===== src/rtl/uart_rx_fifo.sv =====
// Receive-side frame buffer behind a UART receiver: one FIFO entry per DATA_VALID rising edge,
// registered pop interface, sticky overrun flag and a saturating error-frame counter.
module uart_rx_fifo #(
  parameter int DATA_WIDTH = 8,
  parameter int DEPTH      = 16,
  parameter bit DROP_ERR   = 1'b0
) (
  input  logic                    CLK,
  input  logic                    RST,
  input  logic [DATA_WIDTH-1:0]   RX_P_DATA,
  input  logic                    RX_DATA_VALID,
  input  logic                    RX_PAR_ERR,
  input  logic                    RX_FRM_ERR,
  input  logic                    RD_EN,
  input  logic                    CLR_OVR,
  output logic [DATA_WIDTH-1:0]   RD_DATA,
  output logic [1:0]              RD_ERR,
  output logic                    RD_VALID,
  output logic                    EMPTY,
  output logic                    FULL,
  output logic [$clog2(DEPTH):0]  COUNT,
  output logic                    OVERRUN,
  output logic [7:0]              ERR_CNT
);

  localparam int AW = $clog2(DEPTH);
  localparam int EW = DATA_WIDTH + 2;

  logic [EW-1:0] mem [DEPTH];

  logic [AW-1:0] wr_ptr_reg, rd_ptr_reg;
  logic [AW:0]   count_reg, count_next;
  logic          empty_reg, full_reg;
  logic          valid_reg;
  logic [EW-1:0] rd_word_reg;
  logic          rd_valid_reg;
  logic          overrun_reg;
  logic [7:0]    err_cnt_reg;

  logic wr_event, has_err, store_req, rd_accept, wr_accept, overrun_set;

  always_comb begin
    wr_event    = RX_DATA_VALID & ~valid_reg;
    has_err     = RX_PAR_ERR | RX_FRM_ERR;
    store_req   = wr_event & ~(DROP_ERR & has_err);
    rd_accept   = RD_EN & ~empty_reg;
    // A pop in the same cycle frees the slot the new frame goes into.
    wr_accept   = store_req & (~full_reg | rd_accept);
    overrun_set = store_req & full_reg & ~rd_accept;
    count_next  = count_reg;
    case ({wr_accept, rd_accept})
      2'b10:   count_next = count_reg + 1'b1;
      2'b01:   count_next = count_reg - 1'b1;
      default: count_next = count_reg;
    endcase
  end

  // Storage array kept free of reset so it maps onto block RAM.
  always_ff @(posedge CLK) begin
    if (wr_accept) begin
      mem[wr_ptr_reg] <= {RX_FRM_ERR, RX_PAR_ERR, RX_P_DATA};
    end
  end

  always_ff @(posedge CLK) begin
    if (RST) begin
      rd_word_reg <= '0;
    end else if (rd_accept) begin
      rd_word_reg <= mem[rd_ptr_reg];
    end
  end

  always_ff @(posedge CLK) begin
    if (RST) begin
      wr_ptr_reg   <= '0;
      rd_ptr_reg   <= '0;
      count_reg    <= '0;
      empty_reg    <= 1'b1;
      full_reg     <= 1'b0;
      valid_reg    <= 1'b0;
      rd_valid_reg <= 1'b0;
      overrun_reg  <= 1'b0;
      err_cnt_reg  <= '0;
    end else begin
      valid_reg    <= RX_DATA_VALID;
      rd_valid_reg <= rd_accept;
      count_reg    <= count_next;
      empty_reg    <= (count_next == '0);
      full_reg     <= (count_next == (AW+1)'(DEPTH));
      if (wr_accept) begin
        wr_ptr_reg <= wr_ptr_reg + 1'b1;
      end
      if (rd_accept) begin
        rd_ptr_reg <= rd_ptr_reg + 1'b1;
      end
      if (overrun_set) begin
        overrun_reg <= 1'b1;
      end else if (CLR_OVR) begin
        overrun_reg <= 1'b0;
      end
      if (wr_event && has_err && (err_cnt_reg != 8'hFF)) begin
        err_cnt_reg <= err_cnt_reg + 8'd1;
      end
    end
  end

  assign RD_DATA  = rd_word_reg[DATA_WIDTH-1:0];
  assign RD_ERR   = rd_word_reg[EW-1:DATA_WIDTH];
  assign RD_VALID = rd_valid_reg;
  assign EMPTY    = empty_reg;
  assign FULL     = full_reg;
  assign COUNT    = count_reg;
  assign OVERRUN  = overrun_reg;
  assign ERR_CNT  = err_cnt_reg;

endmodule


===== config.mk =====
export PLATFORM = asap7
export DESIGN_NAME = uart_rx_fifo
export DESIGN_NICKNAME = d
export VERILOG_FILES = /design/src/rtl/uart_rx_fifo.sv
export SDC_FILE = /design/constraint.sdc
export NUM_CORES = 1
export LEC_CHECK = 0
export ABC_CLOCK_PERIOD_IN_PS = 295
export BUFFER_PORTS_ARGS = -buffer_cell BUFx2_ASAP7_75t_R
export CAP_MARGIN = 5
export CORE_UTILIZATION = 55
export CORNER = TC
export DETAILED_ROUTE_END_ITERATION = 10
export PLACE_DENSITY_LB_ADDON = 0.05
export SYNTH_ARGS = -nofsm -noshare
export SYNTH_HDL_FRONTEND = slang
export SYNTH_SLANG_ARGS = --single-unit

===== constraint.sdc =====
# times in ps, capacitances in fF
create_clock -name CLK -period 295 [get_ports CLK]
set_input_delay 29.5 -clock CLK [delete_from_list [all_inputs] [get_ports CLK]]
set_output_delay 29.5 -clock CLK [all_outputs]
set_load 5 [all_outputs]

==> results of run 1 <==
cells in the final DEF, fill, tap and decap left out, types with 5 or more instances in the layout:
master,Yosys,layout
DFFHQNx1,196,195
NAND2x1,160,160
OA21x2,110,110
AO21x1,94,94
INVx1,76,76
BUFx2,49,58
AND2x2,58,56
OA211x2,53,53
AND3x1,36,36
NOR2x1,35,35
OR3x1,28,28
BUFx6f,8,23
BUFx3,15,23
AOI221x1,20,20
BUFx10,0,17
AO221x1,11,11
XNOR2x2,10,10
OR4x1,8,8
OAI21x1,5,5
metal layers:
metal | share of wire | wire (um) | up-vias | GRT usage
M7 | 0 | 0 | - | 0
M6 | 0 | 0 | 0 | 0
M5 | 0.012 | 33 | 0 | 0.0197
M4 | 0.080 | 221 | 30 | 0.0208
M3 | 0.48 | 1320 | 408 | 0.221
M2 | 0.43 | 1190 | 4975 | 0.275
M1 | - | - | 3477 | -
repair_timing:
item                       4_1_cts  5_1_grt
setup buffers                    0        1
setup endpoints to repair        0        6
hold buffers                    17        0
hold endpoints to repair        94        0
worst max-delay path, stage by stage (launching register included):
cell,delay (ps)
DFFHQNx3,79
BUFx6f,25
BUFx16f,23
NAND2x1,11
OA211x2,37
OR3x1,39
AO221x1,33
OA211x2,35
final cells by class:
type	count	area (sq um)
Multi-Input combinational cell	650	65.2
Timing Repair Buffer	106	10.4
Inverter	78	3.46
Sequential cell	196	57.2
Fill cell	1234	91.6
Clock buffer	20	4.13
Clock inverter	12	2.48
Tap cell	114	3.32
metrics by stage:
| step | TNS (ps) | util | area [sq um] | setup slack [ps] |
|---|---|---|---|---|
| 5_1_grt | -4.02 | 0.615 | 146 | -1.82 |
| 2_1_floorplan | 0 | - | 133 | 7.37 |
| 6_report | -3.06 | 0.615 | 146 | -2.47 |
| 3_3_place_gp | 0 | 0.580 | 138 | 12.3 |
| 3_5_place_dp | 0 | 0.580 | 138 | 10.7 |
| 4_1_cts | 0 | 0.613 | 146 | 9.94 |
logic make-up (layout without fill, tap and decap cells):
kind of cell,Yosys count,count (layout),synth area share
AOI/OAI and AO/OA,300,300,0.248
and+or+nand+nor,339,339,0.229
xor gates and xnor gates,10,10,0.0121
adders and majority gates,1,1,0.00154
buffers and inverters,156,216,0.0781
DFF,196,196,0.431
report_power, final:
part | internal [mW] | total (mW) | switching (mW)
logic | 0.220 | 0.431 | 0.211
clock network | 0.323 | 0.659 | 0.336
registers | 0.907 | 0.956 | 0.0483
final timing paths:
| path | start | endpoint | slack [ps] |
|---|---|---|---|
| setup / recovery | rd_ptr_reg[0]$_SDFFE_PP0P_ | rd_word_reg[9]$_SDFFE_PP0P_ | -2 |
| setup reg to reg | rd_ptr_reg[0]$_SDFFE_PP0P_ | rd_word_reg[9]$_SDFFE_PP0P_ | -2 |
| hold / removal | RX_DATA_VALID | valid_reg$_SDFF_PP0_ | 4 |
| hold reg to reg | mem[7][5]$_DFFE_PP_ | mem[7][5]$_DFFE_PP_ | 65 |
==> impl_results.md, run 1 <==
* Post-CTS Resized at 0
* Chip height at around 18 um
* Largest net degree at the start of global routing at 53
* Most frequent cell after synthesis: DFFHQNx1
* Routed WL at 2760 um
* Crit. End Element: flip-flop
* Hold-critical path depth at 4
* Min-delay worst type: input pin to flip-flop
* Status: finished with violations
* Period Utilization, post-route at 1.01
* H-Tree Level Count at 4
* Latest clock arrival within the worst-skew pair at slightly below 90 ps
* Synthesized instance count at 1002
* Crit Path Category: flip-flop to flip-flop
* # rows at between 50 and 60
* Top cells by count, synth: 196 x DFFHQNx1, 160 x NAND2x1, 110 x OA21x2, 94 x AO21x1, 76 x INVx1
* Vias in the first global route at 7817
* Synth warn at 1
* Slew headroom at 0.625
* Port Buffers at between 40 and 50
* Routed WL per cell at about 2.3 um
* Initial Util at 0.558
* Cts bufs inserted at 17
* Max reg flops at 160
* N_diodes at 0
* Worst Skew at between 6 and 7 ps
* TritonCTS clock tree: done
* Drt first-iter violations at 208
* Post-DRT Antenna Nets at 0
* Root buf cell: BUFx4
* Setup crit start kind: flip-flop
* Largest cells by area after synthesis: DFFHQNx1 43%, NAND2x1 11%, OA21x2 8.5%
* Asr flop ratio synth at 0
* Vias per cell at around 7.6
* Final Hold Vio Count at 0
* Syn Std Cell Area at 133 sq um
* Share of the synthesized area in the top cell type at 0.431
* I/O pin total at 42
* Worst hold-check slack at 3.81 ps
* GRT overflow at 0
* Worst-margin pin slew at roughly 120 ps
* Setup WS post-layout at -2.47 ps
* DP Wirelength at around 1800 um
* Failing checks: negative setup slack
* Peak supply drop at 4560 uV
* Fraction of layout cells with a size suffix above 1 at 0.355
* RSZ-0062 raised after global routing: true
* Fmax at 3360 MHz
* Overall Power at between 2 and 2.5 mW
* Area Overhead vs Synth at 10.2%
* Mapped Avg Cell Area at between 0.1 and 0.15 sq um
* Distinct cells, synth at 35
* Core region area at about 240 sq um
* Worst Reg2Reg Path Length in Cells at 7
* Post-synth top area cell: DFFHQNx1
* Worst-path fanout max at 26
* Tot GR Track Use at 0.110
* Fin cells at 1176
* Max Cap Viol at 0
* Final Max Tran Viols at 0
* Die X at roughly 18 um
* Sequential fraction of the synthesis area at 0.431
* # DRC at 0
* Die area at around 310 sq um
* Routability congestion estimate at between 0.5 and 0.6
* # nets final at about 1100
* Via count at 8890
* Crit path DAT at about 380 ps
* TritonCTS Sinks at just under 200
* Clock period minus worst slack at a little under 300 ps
* Data required time of the critical path at 374 ps
* Setup-failing EPs final at 2
* Yosys reg bits at approximately 200
* Top_reg_cell synth: DFFHQNx1
* Dpl cells at roughly 1100
* Leak pwr at 148 nW
* DR pass1 iterations at 4
* Clock slew at reported path FFs at 18 ps
* Power Dens Cells at between 10000 and 15000 nW/um^2
* CTS max path bufs at 2
* First-pass GRT wire length at 4240 um
* Syn_nets at about 1000
Power figures use the tool's default switching activity.
==> inputs of run 2 (changes only) <==
--- a/config.mk
+++ b/config.mk
@@ -5,7 +5,8 @@
 export SDC_FILE = /design/constraint.sdc
 export NUM_CORES = 1
 export LEC_CHECK = 0
-export ABC_CLOCK_PERIOD_IN_PS = 295
+export ABC_AREA = 1
+export ABC_CLOCK_PERIOD_IN_PS = 335
 export BUFFER_PORTS_ARGS = -buffer_cell BUFx2_ASAP7_75t_R
 export CAP_MARGIN = 5
 export CORE_UTILIZATION = 55
==> constraint.sdc (replaced) <==
# times in ps, capacitances in fF
create_clock -name CLK -period 335 [get_ports CLK]
set_input_delay 33.5 -clock CLK [delete_from_list [all_inputs] [get_ports CLK]]
set_output_delay 33.5 -clock CLK [all_outputs]
set_load 5 [all_outputs]
==> run 2 against run 1 <==
  * The flow now finishes without violations
  * Combinational power is 9.5% higher
  * Global-route usage rose by 0.21 points
  * Count of clock-buffer cells in the layout increased by 2
  * Die area is 1.6% higher
  * Via count grew 2.0%
  * Fmax is 4.3% lower
==> impl_results.md, run 2 <==
* Status: complete, no violations
* Drt first-iter violations at 147
* Postcts setup bufs at 0
* Most frequent cells in the layout: 196 x DFFHQNx1, 180 x OA21x2, 136 x AO21x1, 118 x NAND2x1, 117 x INVx1
* RSZ-0062 raised after global routing: false
* Worst Skew at roughly 7.3 ps
* Largest net degree at the start of global routing at 32
* Synth warn at 1
* Period Utilization, post-route at 0.928
* CP Cell Sequence: NAND2x2 -> AO21x2 -> OR3x1 -> OR3x1 -> BUFx3 -> NAND2x1 -> OA21x2
* DP Wirelength at ~1800 um
* Worst Hold End: mem[10][9]$_DFFE_PP_
* Max Cap Viol at 0
* DP Area at 139 sq um
* Hold-fix buffer count after cts at 16
* Via count at approximately 9100
* First-pass GRT wire length at 4320 um
* Chip height at 17.7 um
* Power Dens Cells at around 13000 nW/um^2
* Share of total power in sequential cells at 0.446
* Max reg flops at 160
* Min-delay worst type: input pin to flip-flop
* Slew headroom at 0.563
* GRT overflow at 0
* Leak pwr at approximately 150 nW
* Die X at 17.7 um
* Sw frac at 0.294
* Setup-failing EPs final at 0
* Sw Pwr at 576 uW
* I/O pin total at 42
* Crit Path Category: flip-flop to flip-flop
* Share of the synthesized area in the top cell type at 0.423
* Cts bufs inserted at 17
* CTS max path bufs at 2
* H-Tree Level Count at 4
* Placement Setup Slack at 20.3 ps
* Routed WL at around 2800 um
* Root buf cell: BUFx4
* Top cells by count, synth: 196 x DFFHQNx1, 180 x OA21x2, 136 x AO21x1, 118 x NAND2x1, 117 x INVx1
* Vias per cell at ~7.2
* Setup crit start kind: flip-flop
* Fill count at 1312
* TritonCTS clock tree: done
* Crit path DAT at between 300 and 400 ps
* # DRC at 0
* Port Buffers at 41
* N_diodes at 0
* Most frequent cell after synthesis: DFFHQNx1
* R2R setup slack at ~24 ps
* Syn Std Cell Area at approximately 130 sq um
* Synthesized instance count at 1078
* # nets final at roughly 1100
* Syn_nets at approximately 1100
* Yosys reg bits at between 150 and 200
* Worst path top cell family by delay: simple AND/OR/NAND/NOR gates
* Distinct cells, synth at 29
* Core region area at 240 sq um
* Clk pwr share at 0.314
* Routability congestion estimate at around 0.57
* Tot GR Track Use at 0.112
* Sequential fraction of the synthesis area at 0.423
* # rows at 57
* Final Max Tran Viols at 0
* Initial Util at 0.562
* Critical Path Slowest Stage Cell: DFFHQNx1
* Reg-to-Reg Start: valid_reg$_SDFF_PP0_
* Vias in the first global route at ~8100
* Design Area, Final at approximately 150 sq um
* Peak supply drop at 4620 uV
* Util after Layout at 0.612
* Routed WL per cell at approximately 2.2 um
* Latest clock arrival within the worst-skew pair at slightly below 90 ps
* Fraction of layout cells with a size suffix above 1 at 0.315
* Worst-path fanout max at 7
* Buffers and inverters on the worst path at 1
* Crit-path max cell delay at 62 ps
* Top_reg_cell synth: DFFHQNx1
* Most common library cell in the layout ignoring fill and taps: DFFHQNx1
* Hold-critical path depth at 3
* Clock slew at reported path FFs at roughly 22 ps
* Clock period minus worst slack at between 300 and 400 ps
* Min-delay src: RX_FRM_ERR
* Post-synth top area cell: DFFHQNx1
* Capturing point of the worst reg2reg path: mem[12][0]$_DFFE_PP_
* Comb pwr share at 0.241
* Internal at 1.38 mW
* Die area at between 300 and 400 sq um
* Post-CTS Resized at 0
* Largest cells by area after synthesis: DFFHQNx1 42%, OA21x2 14%, AO21x1 8.8%
* Crit. End Element: flip-flop
* Setup WS post-layout at roughly 24 ps
* Fmax at 3220 MHz
* Data required time of the critical path at just over 400 ps
* Final Hold Vio Count at 0
* DR pass1 iterations at 4
* Worst-margin pin slew at about 140 ps
* TritonCTS Sinks at between 150 and 200
* Area Overhead vs Synth at 8.90%
* Asr flop ratio synth at 0
* Mapped Avg Cell Area at roughly 0.13 sq um
* Worst Reg2Reg Path Length in Cells at 7
* Crit-path most repeated cell: OR3x1
* Post-DRT Antenna Nets at 0
* Setup TNS at 0 ps
==> run 2: logic make-up (layout without fill, tap and decap cells) <==
logic type / Yosys count / after routing / synth area share
AO/OA/AOI/OAI: 376 / 376 / 0.277
XOR/XNOR: 5 / 5 / 0.00594
adder cells (fa/ha/maj): 1 / 1 / 0.00151
buffers and inverters: 197 / 259 / 0.0901
flip-flops: 196 / 196 / 0.423
AND/OR/NAND/NOR: 303 / 303 / 0.202
==> run 2: tightest hold or removal path, stage by stage <==
cell    delay [ps]
BUFx2           19
BUFx3           26
OA21x2          26
==> run 2: cell type report <==
type	instances	area, sq um	share of cell area
multi-input cells	685	65.7	0.447
flip-flops and latches	196	57.2	0.389
repair buffers	108	8.94	0.0608
inverters	119	5.23	0.0356
clock buffers	22	4.91	0.0334
well taps	114	3.32	0.0226
clock inverters	10	1.76	0.0120
==> run 2: how the worst max path moves through the flow <==
| stage | from | endpoint | slack [ps] | depth (start not counted) |
|---|---|---|---|---|
| final | valid_reg$_SDFF_PP0_ | mem[12][0]$_DFFE_PP_ | 24 | 7 |
| after global routing | EMPTY$_SDFF_PP1_ | EMPTY$_SDFF_PP1_ | 11 | 11 |
| after global placement | EMPTY$_SDFF_PP1_ | EMPTY$_SDFF_PP1_ | 25 | 11 |
| after CTS | EMPTY$_SDFF_PP1_ | EMPTY$_SDFF_PP1_ | 24 | 11 |
| after floorplan | EMPTY$_SDFF_PP1_ | EMPTY$_SDFF_PP1_ | 11 | 11 |
| after detailed placement | EMPTY$_SDFF_PP1_ | EMPTY$_SDFF_PP1_ | 20 | 11 |
==> run 2: per-stage QoR <==
step / total power, mW / hold WS, ps / instances
final: 1.96 / 0.527 / 1254
after global routing: 2.01 / 0.242 / 1254
after CTS: 1.96 / 0.815 / 1252
after detailed placement: 1.37 / 62.8 / 1204
after global placement: 1.37 / 62.4 / 1204
after floorplan: 1.30 / 40.5 / 1078
==> run 2: power by group through the flow <==
stage	clock [mW]	sequential, mW	combinational [mW]
detailed placement	0	0.900	0.467
finish	0.615	0.873	0.472
floorplan	0	0.894	0.406
global route	0.635	0.877	0.495
CTS	0.616	0.875	0.473
global placement	0	0.900	0.467
==> run 2: layer usage <==
| metal | wire, um | track usage |
|---|---|---|
| M2 | 1210 | 0.289 |
| M5 | 41 | 0.0199 |
| M3 | 1290 | 0.215 |
| M6 | 0 | 0 |
| M4 | 246 | 0.0248 |
| M7 | 0 | 0 |
==> inputs of run 3 (changes only) <==
--- a/config.mk
+++ b/config.mk
@@ -9,9 +9,10 @@
 export ABC_CLOCK_PERIOD_IN_PS = 335
 export BUFFER_PORTS_ARGS = -buffer_cell BUFx2_ASAP7_75t_R
 export CAP_MARGIN = 5
-export CORE_UTILIZATION = 55
+export CORE_UTILIZATION = 62
 export CORNER = TC
 export DETAILED_ROUTE_END_ITERATION = 10
+export MAX_ROUTING_LAYER = M5
 export PLACE_DENSITY_LB_ADDON = 0.05
 export SYNTH_ARGS = -nofsm -noshare
 export SYNTH_HDL_FRONTEND = slang
==> run 3 against run 2 <==
  * Cell count down 0.64%
  * Combinational power is 1% lower
  * Non-clock buffer count decreased by 2
  * Final area decreased by 0.46%
  * Global-route usage grew 4.4 points
  * Hold slack improved by 3.4 ps
  * Largest cell class unchanged
==> impl_results.md, run 3 (same netlist as run 2, synthesis figures left out) <==
* DR pass1 iterations at 4
* Worst-path fanout max at 20
* First-pass GRT wire length at ~4300 um
* Overall Power at a little under 2 mW
* Placement Setup Slack at 22.8 ps
* Global Route M4 Usage at 0.0197
* Vias per cell at 7.34
* Worst-margin pin slew at roughly 120 ps
* Root buf cell: BUFx4
* Setup-failing EPs final at 0
* Via count at 9151
* Drt first-iter violations at approximately 160
* Worst hold-check slack at 3.91 ps
* CTS max path bufs at 2
* Data required time of the critical path at slightly above 400 ps
* Max reg flops at 160
* Min-delay worst type: input pin to flip-flop
* N_diodes at 0
* Final Hold Vio Count at 0
* Power Dens Cells at approximately 13000 nW/um^2
* Leak pwr at about 150 nW
* Most common library cell in the layout ignoring fill and taps: DFFHQNx1
* Period Utilization, post-route at 0.925
* Initial Util at 0.630
* Die X at 16.8 um
* Tot GR Track Use at 0.156
* Postcts setup bufs at 0
* Setup TNS at 0 ps
* Worst Skew at 5.96 ps
* Crit path DAT at approximately 380 ps
* Latest clock arrival within the worst-skew pair at 86 ps
* Post-DRT Antenna Nets at 0
* TritonCTS Sinks at 196
* Util after Layout at 0.683
* Routed WL per cell at 2.18 um
* Peak supply drop at about 4800 uV
* GRT overflow at 0
* Crit. End Element: flip-flop
* Most frequent cells in the layout: 196 x DFFHQNx1, 180 x OA21x2, 136 x AO21x1, 118 x NAND2x1, 117 x INVx1
* RSZ-0062 raised after global routing: false
* Routability congestion estimate at roughly 0.63
* Area Overhead vs Synth at 8.40%
* Clock slew at reported path FFs at ~20 ps
* Chip height at 16.8 um
* Setup crit start kind: flip-flop
* # rows at between 50 and 60
* Fmax at between 3000 and 4000 MHz
* Cts bufs inserted at 17
* Routed WL at between 2000 and 3000 um
* Gr busiest metal: M2
* Fraction of layout cells with a size suffix above 1 at 0.314
* TritonCTS clock tree: done
* Max Cap Viol at 0
* Post-CTS Resized at 0
* Largest net degree at the start of global routing at 30
* Status: complete, no violations
* # nets final at 1141
* Final Max Tran Viols at 0
* Slew headroom at 0.619
* Clock period minus worst slack at 310 ps
* Die area at roughly 280 sq um
* Setup WS post-layout at between 20 and 25 ps
* Core region area at 214 sq um
* H-Tree Level Count at 4
* M3 Use GR at 0.240
* Port Buffers at 41
* Global Route M2 Usage at 0.301
* Vias in the first global route at 8256
* # DRC at 0
* DP Wirelength at roughly 1800 um
* Hold-fix buffer count after cts at 17
* I/O pin total at 42
* Crit Path Category: flip-flop to flip-flop
run 3: cell count changes in the layout (fill, tap and decap cells not counted), sizes merged:
cell,delta
INV,+2
CKINVDC,-1
BUF,-3
run 3: where the power goes:
part	internal [mW]	leakage, nW	switching, mW
logic	0.226	95.9	0.241
registers	0.826	42.9	0.0486
clock network	0.331	8.98	0.281
run 3: final timing paths:
| path | start | end | slack, ps | cells after the start |
|---|---|---|---|---|
| setup / recovery | valid_reg$_SDFF_PP0_ | mem[8][9]$_DFFE_PP_ | 25 | 7 |
| hold / removal | RX_P_DATA[0] | mem[2][0]$_DFFE_PP_ | 4 | 3 |
| setup reg to reg | valid_reg$_SDFF_PP0_ | mem[8][9]$_DFFE_PP_ | 25 | 7 |
| hold reg to reg | ERR_CNT[1]$_SDFFE_PP0P_ | ERR_CNT[1]$_SDFFE_PP0P_ | 64 | 1 |
run 3: per-stage QoR:
step                instances  area (sq um)
floorplan                1078           135
finish                   1246           146
global placement         1195           138
CTS                      1244           146
global route             1246           146
detailed placement       1195           138
run 3: layer usage:
metal  vias to the layer above  routed length, um  part of all wire
M7                           -                  0                 0
M3                         506               1290              0.47
M2                        5018               1130              0.41
M5                           0                 38             0.014
M6                           0                  0                 0
M1                        3589                  -                 -
M4                          38                263             0.097
run 3: final cells by class:
class                           count  area [sq um]
Fill cell                        1152          67.8
Multi-Input combinational cell    685          65.7
Sequential cell                   196          57.2
Timing Repair Buffer              106          8.63
Inverter                          119          5.23
Clock buffer                       21          4.88
Tap cell                          108          3.15
Clock inverter                     11          1.60
run 3: worst max-delay path: stages, from the launching register on:
cell	delay [ps]
DFFHQNx1	63
NAND2x2	23
AO21x2	41
OR3x1	42
OR3x1	32
BUFx3	34
NAND2x1	22
OA21x2	24
